--- src/rtl/imm_expand_pipe.sv ---
// imm_expand_pipe: two-stage elastic SPU immediate expander.
//   S1 extracts the I7/I10/I16/I18 field, sign/zero-extends it and trims it
//      to the lane width; S2 replicates the lane value across VEC_W bits.
// Optional feature macro: IMM_UPPER_EN adds the in_upper port (ilhu form,
// {I16, 16'h0000} per word lane).
// Handshake: a beat moves on a clock edge where valid && ready are both high;
// once out_valid is raised, out_imm/out_tag hold until out_ready accepts them.
module imm_expand_pipe #(
    parameter int VEC_W = 128,
    parameter int TAG_W = 6
) (
    input  logic             clk,
    input  logic             rst_n,
    input  logic             flush,
    input  logic             in_valid,
    output logic             in_ready,
    input  logic [31:0]      in_inst,
    input  logic [1:0]       in_fmt,
    input  logic             in_zext,
    input  logic [1:0]       in_elem,
`ifdef IMM_UPPER_EN
    input  logic             in_upper,
`endif
    input  logic [TAG_W-1:0] in_tag,
    output logic             out_valid,
    input  logic             out_ready,
    output logic [VEC_W-1:0] out_imm,
    output logic [TAG_W-1:0] out_tag
);

    generate
        if (VEC_W % 32 != 0) begin : g_bad_vec_w
            $error("imm_expand_pipe: VEC_W must be a multiple of 32");
        end
    endgenerate

    logic upper_sel;
`ifdef IMM_UPPER_EN
    assign upper_sel = in_upper;
`else
    assign upper_sel = 1'b0;
`endif

    // Instruction bits outside every immediate field are never looked at.
    logic unused_inst_bits;
    assign unused_inst_bits = ^{in_inst[31:25], in_inst[6:0]};

    // Pipeline state
    logic             s1_valid_q, s1_valid_d;
    logic [VEC_W-1:0] s1_val_q,   s1_val_d;
    logic [1:0]       s1_elem_q,  s1_elem_d;
    logic [TAG_W-1:0] s1_tag_q,   s1_tag_d;
    logic             s2_valid_q, s2_valid_d;
    logic [VEC_W-1:0] out_imm_q,  out_imm_d;
    logic [TAG_W-1:0] out_tag_q,  out_tag_d;

    logic             s2_adv, s1_adv;
    logic             s1_load, s2_load;
    logic             ext_fill;
    logic [15:0]      field_lo16;
    logic [VEC_W-1:0] ext_val;
    logic [VEC_W-1:0] lane_val;
    logic [VEC_W-1:0] rep_val;

    // Stage 1 datapath: select the field, extend it, trim to the lane width.
    always_comb begin
        ext_fill   = 1'b0;
        field_lo16 = 16'd0;
        ext_val    = '0;
        case (in_fmt)
            2'b00: begin
                ext_fill   = ~in_zext & in_inst[20];
                field_lo16 = {9'd0, in_inst[20:14]};
            end
            2'b01: begin
                ext_fill   = ~in_zext & in_inst[23];
                field_lo16 = {6'd0, in_inst[23:14]};
            end
            2'b10: begin
                ext_fill   = ~in_zext & in_inst[22];
                field_lo16 = in_inst[22:7];
            end
            default: begin
                ext_fill   = ~in_zext & in_inst[24];
                field_lo16 = in_inst[22:7];
            end
        endcase
        ext_val = {VEC_W{ext_fill}};
        case (in_fmt)
            2'b00:   ext_val[6:0]  = in_inst[20:14];
            2'b01:   ext_val[9:0]  = in_inst[23:14];
            2'b10:   ext_val[15:0] = in_inst[22:7];
            default: ext_val[17:0] = in_inst[24:7];
        endcase
        case (in_elem)
            2'b00:   lane_val = ext_val;
            2'b01:   lane_val = VEC_W'(ext_val[31:0]);
            2'b10:   lane_val = VEC_W'(ext_val[15:0]);
            default: lane_val = VEC_W'(ext_val[7:0]);
        endcase
        // ilhu form: immediate lands in the upper halfword of each word.
        if (upper_sel && in_elem == 2'b01) begin
            lane_val = VEC_W'({field_lo16, 16'h0000});
        end
    end

    // Stage 2 datapath: replicate the S1 lane value across the whole vector.
    always_comb begin
        rep_val = '0;
        case (s1_elem_q)
            2'b00: rep_val = s1_val_q;
            2'b01: for (int i = 0; i < VEC_W / 32; i++) rep_val[i*32 +: 32] = s1_val_q[31:0];
            2'b10: for (int i = 0; i < VEC_W / 16; i++) rep_val[i*16 +: 16] = s1_val_q[15:0];
            default: for (int i = 0; i < VEC_W / 8; i++) rep_val[i*8 +: 8] = s1_val_q[7:0];
        endcase
    end

    // Elastic control and next-state: each stage loads only when it advances;
    // flush clears valids but leaves the output data registers untouched.
    always_comb begin
        s2_adv  = !s2_valid_q || out_ready;
        s1_adv  = !s1_valid_q || s2_adv;
        s1_load = s1_adv && in_valid && !flush;
        s2_load = s2_adv && s1_valid_q && !flush;

        s1_valid_d = flush ? 1'b0 : (s1_adv ? in_valid   : s1_valid_q);
        s2_valid_d = flush ? 1'b0 : (s2_adv ? s1_valid_q : s2_valid_q);

        s1_val_d  = s1_val_q;
        s1_elem_d = s1_elem_q;
        s1_tag_d  = s1_tag_q;
        if (s1_load) begin
            s1_val_d  = lane_val;
            s1_elem_d = in_elem;
            s1_tag_d  = in_tag;
        end

        out_imm_d = out_imm_q;
        out_tag_d = out_tag_q;
        if (s2_load) begin
            out_imm_d = rep_val;
            out_tag_d = s1_tag_q;
        end
    end

    // Pipeline registers with asynchronous active-low reset.
    always_ff @(posedge clk or negedge rst_n) begin
        if (!rst_n) begin
            s1_valid_q <= 1'b0;
            s1_val_q   <= '0;
            s1_elem_q  <= 2'b00;
            s1_tag_q   <= '0;
            s2_valid_q <= 1'b0;
            out_imm_q  <= '0;
            out_tag_q  <= '0;
        end else begin
            s1_valid_q <= s1_valid_d;
            s1_val_q   <= s1_val_d;
            s1_elem_q  <= s1_elem_d;
            s1_tag_q   <= s1_tag_d;
            s2_valid_q <= s2_valid_d;
            out_imm_q  <= out_imm_d;
            out_tag_q  <= out_tag_d;
        end
    end

    assign in_ready  = s1_adv;
    assign out_valid = s2_valid_q;
    assign out_imm   = out_imm_q;
    assign out_tag   = out_tag_q;

endmodule
--- config.mk ---
export PLATFORM = asap7
export DESIGN_NAME = imm_expand_pipe
export DESIGN_NICKNAME = d
export VERILOG_FILES = /design/src/rtl/imm_expand_pipe.sv
export SDC_FILE = /design/constraint.sdc
export NUM_CORES = 1
export LEC_CHECK = 0
export BUFFER_PORTS_ARGS = -buffer_cell BUFx2_ASAP7_75t_R
export CAP_MARGIN = 20
export CORE_MARGIN = 1
export CORE_UTILIZATION = 48
export CORNER = TC
export CTS_CLUSTER_DIAMETER = 10
export DETAILED_ROUTE_END_ITERATION = 12
export PLACE_DENSITY_LB_ADDON = 0.3
export SLEW_MARGIN = 25
export SYNTH_ARGS = -nofsm -noshare
export SYNTH_HDL_FRONTEND = slang
export SYNTH_SLANG_ARGS = --single-unit
--- constraint.sdc ---
# times in ps, capacitances in fF
create_clock -name clk -period 250 [get_ports clk]
set_input_delay 62.5 -clock clk [delete_from_list [all_inputs] [get_ports clk]]
set_output_delay 62.5 -clock clk [all_outputs]
set_load 1 [all_outputs]
Word-level counts from Yosys, hierarchy flattened
Index checks and enable logic that the tools add are counted.

Memories: 0. Output and inout port bits: 136. RAM bits: 0. Logic and storage cells: 45. Register bits after elaboration: 272. Memory bits (read-only): 0. Input port bits: 48. Bits in latches: 0.

$mul: 0. $add $sub $neg: 0. Shift-type cells: 0. Divide/modulo/power cells: 0. Bitwise operators: 5. Mux-type cells: 11. Magnitude comparators: 0. Eq/ne operators: 6. Reductions and logical operators: 16.

Operators with widths (number): one-hot mux 128 bit (3 select lines) (2); 2-to-1 mux 7 bit (1); == test 2 x 1 -> 1 bit (second input constant) (3); == test 2 bit (second input constant) (3); zero test 2 bit (3); 2-to-1 mux 6 bit (1); one-hot mux 3 bit (2 select lines) (1); bitwise AND 1 bit (4); logical AND 1 bit (4); 2-to-1 mux 1 bit (4); nonzero test 2 bit (2); zero test 1 bit (3); one-hot mux 1 bit (3 select lines) (1); OR reduction 3 bit (1); logical OR 1 bit (2); 2-to-1 mux 2 bit (1); OR reduction 2 bit (1); NOT 1 bit (1).

Longest topological paths before layout
Depth in word-level cells: 5. Depth in mapped cells: 7. Mapped depth without buffers: 5.

Worst setup path before layout
No wires, ideal clock.

Path type: reg-to-reg. From: reg s1_elem_q[0]. To: reg out_imm_q[118] (netlist: out_imm[118]). Library setup time: 24.2 ps. Slack: 5.3 ps. Data required time: 225.8 ps. Cell stages (with the launch flop): 8. Arrival time: 220.4 ps. Clock period less this slack: 244.7 ps. Buffers on the path: 2. Cells stage by stage: DFFASRHQNx1 > BUFx6f > INVx2 > AO21x1 > OA21x2 > BUFx4f > OA21x2 > AOI21x1.

Cells in the longest elaborated chain, start to end: 2. Elaborated cells on any way between the ends: 4. Those cells by class: eq/ne (2); mux (1); reduce/logical (1).

Ends and longest elaborated chain: start, declared (RTL line 51) `logic [1:0] s1_elem_q, s1_elem_d;`; start signal, assigned (RTL line 159) `s1_elem_q <= s1_elem_d;`; == test 2 bit, or another cell as far along (RTL line 110) `case (s1_elem_q)`; one-hot mux 128 bit (3 select lines) * (RTL line 110); end signal, assigned (RTL line 162) `out_imm_q <= out_imm_d;`; end, declared (RTL line 54) `logic [VEC_W-1:0] out_imm_q, out_imm_d;`.

Every way passes the cells marked *; elsewhere a longest branch is shown, timed or not. A chain may end at the register's enable or synchronous reset.

Worst setup path after layout
From: reg s1_valid_q. To: reg out_imm_q[28] (netlist: out_imm[28]).

Cells in the longest elaborated chain, start to end: 2.

Ends and longest elaborated chain: start, declared (RTL line 49) `logic s1_valid_q, s1_valid_d;`; start signal, assigned (RTL line 157) `s1_valid_q <= s1_valid_d;`; logical AND 1 bit (2 in series) (RTL line 124) `s2_load = s2_adv && s1_valid_q && !flush;`.

Every way passes these cells.

==> flow_summary.ini <==
[outcome]
status = finished with violations
violations = setup timing

[worst_setup_path]
worstSetupEndpointType = register
cp.required_ps = 297
path_class = register to register
crit_path_start_kind = register
crit_path_max_incr_delay_ps = 66
critPathTopFamily = compound AO/OA/AOI/OAI gates
critPathMaxFanout = 8
r2r_start = s1_valid_q$_DFFE_PN0P_
cp.arrival_ps = 306
cp_num_buf_inv = 3
r2r_end = out_imm[28]$_DFFE_PN0P_
path_cells = BUFx3 > INVx2 > OA211x2 > BUFx6f > OA21x2 > AOI22x1
critPathSlowestCell = DFFASRHQNx1
rr_worst_depth = 6
r2r_slack_ps = -9

[placement]
place_ws_ps = -1.90
dp_hpwl_um = 1310
io_buffers = 169
gp_congestion = 0.581

[power_and_ir_drop]
p_total_w = 0.00148
switching_share_pct = 35.0
cell_internal_pwr_w = 0.000961
irDropWorstVdd_uv = 3850
power.leakage_nw = 70.9
p_clk_share_pct = 18.6
seqPwrFrac_pct = 41.5
p_per_area_nw_per_um2 = 15000
power_frac_comb_pct = 39.9
switching_power_w = 0.000518

[floorplan]
die_area_um2 = 217
rows = 46
io-pin-count = 184
coreArea_um2 = 158
die_width_um = 14.7
die_h_um = 14.7
initial_core_util_pct = 49.4

[detailed_routing]
ant_nets = 0
drc = 0
drt_iter0_markers = 214
drt-vias-per-instance = 6.30
routedWlPerCell_um = 1.85
firstDrtPassIters = 4
num_vias = 5692
wl_um = 1670

[clock_network]
cts_hold_buf = 0
cts.sinks = 100
clock_path_buffers = 2
clk_latency_ps = 66
cts_buffers = 9
clk_pin_slew_worst_paths_ps = 33
ctsRootBufferMaster = BUFx4
htree_num_levels = 3
tritoncts = done

[sta]
final-hold-violation-count = 0
min_period_ps = 259
rsz0062_at_grt = true
max_slew.worst_pin.slew_ps = 137
whs_ps = 8.33
min_period_over_period_pct = 103
clock_skew_ps = 4.32
worst_slack_ps = -8.60
fmax_ghz = 3.87
setup_viol = 34
slew_headroom_pct = 57.0
drv_slew = 0

[grt]
grt_pass1_vias = 5246
grtUsageTotal_pct = 9.18
grt_max_degree = 101
grt_pass1_wl_um = 2540
grt_overflow = 0

[synth]
syn_area_um2 = 77.9
synth_cells = 573
synth_warnings = 1
avgSynthCellArea_um2 = 0.136
synth_seq_area_share_pct = 48.6
yosys_register_bits = 100
synth_cell_types = 29

[finish]
finalNetCount = 855
drive_gt1_share_pct = 40.3
diodes = 0
areaGrowthSynthToFinish_pct = 26.4
fillers = 796

[flow_run]
maxCapViolCount = 0

[worst_hold_path]
min_to = s1_tag_q[2]$_DFFE_PN0P_
hold_path_class = input port to register
timing.hold.worst.start = in_tag[2]
whs_path_depth = 2
## flip-flops by register name (all words and copies together), names as in the netlist
register,count
s1_valid_q,1
s1_val_q,20
s1_elem_q,2
out_tag,6
s1_tag_q,6
out_valid,1
out_imm,64
## synth_stat cells
library cell | number | share of area [%]
INVx1 | 109 | 6.1
DFFASRHQNx1 | 100 | 49
BUFx2 | 87 | 8.1
AO21x1 | 43 | 4.8
NAND2x1 | 43 | 4.8
OA21x2 | 29 | 3.8
OA211x2 | 26 | 3.9
AOI21x1 | 21 | 3.1
AOI22x1 | 16 | 3.0
NOR2x1 | 16 | 1.8
OR3x1 | 14 | 1.6
BUFx3 | 12 | 1.3
AOI211x1 | 10 | 2.2
OAI22x1 | 9 | 1.7
AO32x1 | 8 | 1.2
AND2x2 | 5 | 0.56
AND3x1 | 5 | 0.56
OR2x2 | 5 | 0.56
BUFx6f | 3 | 0.56
INVx2 | 3 | 0.22
AND3x2 | 1 | 0.13
BUFx4f | 1 | 0.15
NAND2x2 | 1 | 0.19
NOR2x2 | 1 | 0.19
OA22x2 | 1 | 0.19
OAI21x1 | 1 | 0.15
OR3x2 | 1 | 0.13
OR4x1 | 1 | 0.13
TIEHIx1 | 1 | 0.056
## cells in the final DEF, fill, tap and decap left out, types with 8 or more instances in the layout
cell type / count
OR3x1: 14
AO32x1: 8
OA21x2: 29
NAND2x2: 8
BUFx2: 167
BUFx6f: 13
NOR2x1: 15
AOI22x1: 16
INVx1: 107
OAI22x1: 9
AOI211x1: 10
AO21x1: 42
NAND2x1: 36
BUFx3: 41
AOI21x1: 21
TIEHIx1: 100
BUFx4: 9
OA211x2: 26
DFFASRHQNx1: 100
## cell type report
cell class                      instances  area, um^2  area share [%]
Tie cell                              100        4.37            4.44
Tap cell                               92        2.68            2.72
Inverter                              112        4.97            5.05
Timing Repair Buffer                  227        19.0            19.3
Clock inverter                          4       0.365           0.370
Sequential cell                       100        37.9            38.5
Clock buffer                           12        1.47            1.49
Multi-Input combinational cell        257        27.7            28.1
## how the worst max path moves through the flow
| stage | from | endpoint | slack [ps] | cells past startpoint |
|---|---|---|---|---|
| finish | s1_valid_q$_DFFE_PN0P_ | out_imm[28]$_DFFE_PN0P_ | -9 | 6 |
| detailed placement | flush | out_imm[1]$_DFFE_PN0P_ | -2 | 7 |
| global route | s1_valid_q$_DFFE_PN0P_ | in_ready | -15 | 2 |
| floorplan | s1_elem_q[0]$_DFFE_PN0P_ | out_imm[118]$_DFFE_PN0P_ | 5 | 7 |
| CTS | s1_valid_q$_DFFE_PN0P_ | in_ready | -8 | 2 |
| global placement | flush | out_imm[1]$_DFFE_PN0P_ | -0.5 | 7 |
## stage by stage
step / utilization, % / instance area [um^2] / cells / TNS, ps
final: 62.5 / 98.5 / 904 / -157
after CTS: 60.8 / 95.8 / 891 / -13.1
after global routing: 62.5 / 98.5 / 904 / -466
after global placement: 59.4 / 93.6 / 872 / -0.638
after detailed placement: 59.4 / 93.6 / 872 / -10.9
after floorplan: - / 82.3 / 672 / 0
## per-layer routing
| layer | part of all wire [%] | wire, um | track usage, % |
|---|---|---|---|
| M2 | 33 | 547 | 19.9 |
| M3 | 49 | 823 | 18.4 |
| M4 | 13 | 219 | 3.54 |
| M5 | 4.6 | 77 | 3.20 |
| M6 | 0 | 0 | 0 |
| M7 | 0 | 0 | 0 |
## power groups by stage
stage | clock [W] | sequential [W] | combinational [W]
5_1_grt | 0.000290 | 0.000619 | 0.000625
3_3_place_gp | 0 | 0.000627 | 0.000560
4_1_cts | 0.000276 | 0.000616 | 0.000570
6_report | 0.000276 | 0.000613 | 0.000591
3_5_place_dp | 0 | 0.000630 | 0.000568
2_1_floorplan | 0 | 0.000611 | 0.000408
## timing repair
action / in CTS / in global routing
endpoints found under the hold margin: 0 / 0
setup buffers: 3 / 10
pin swaps: 2 / 18
endpoints found under the setup margin: 1 / 85
resized for setup: 5 / 35
cloned: 0 / 3
## logic make-up after synthesis
kind of cell	synth area share (%)
simple gates	10.6
flops	48.6
buf+inv	16.5
compound gates	24.1
other cells	0.0561
Note: power is estimated with default switching activity, not from simulation.
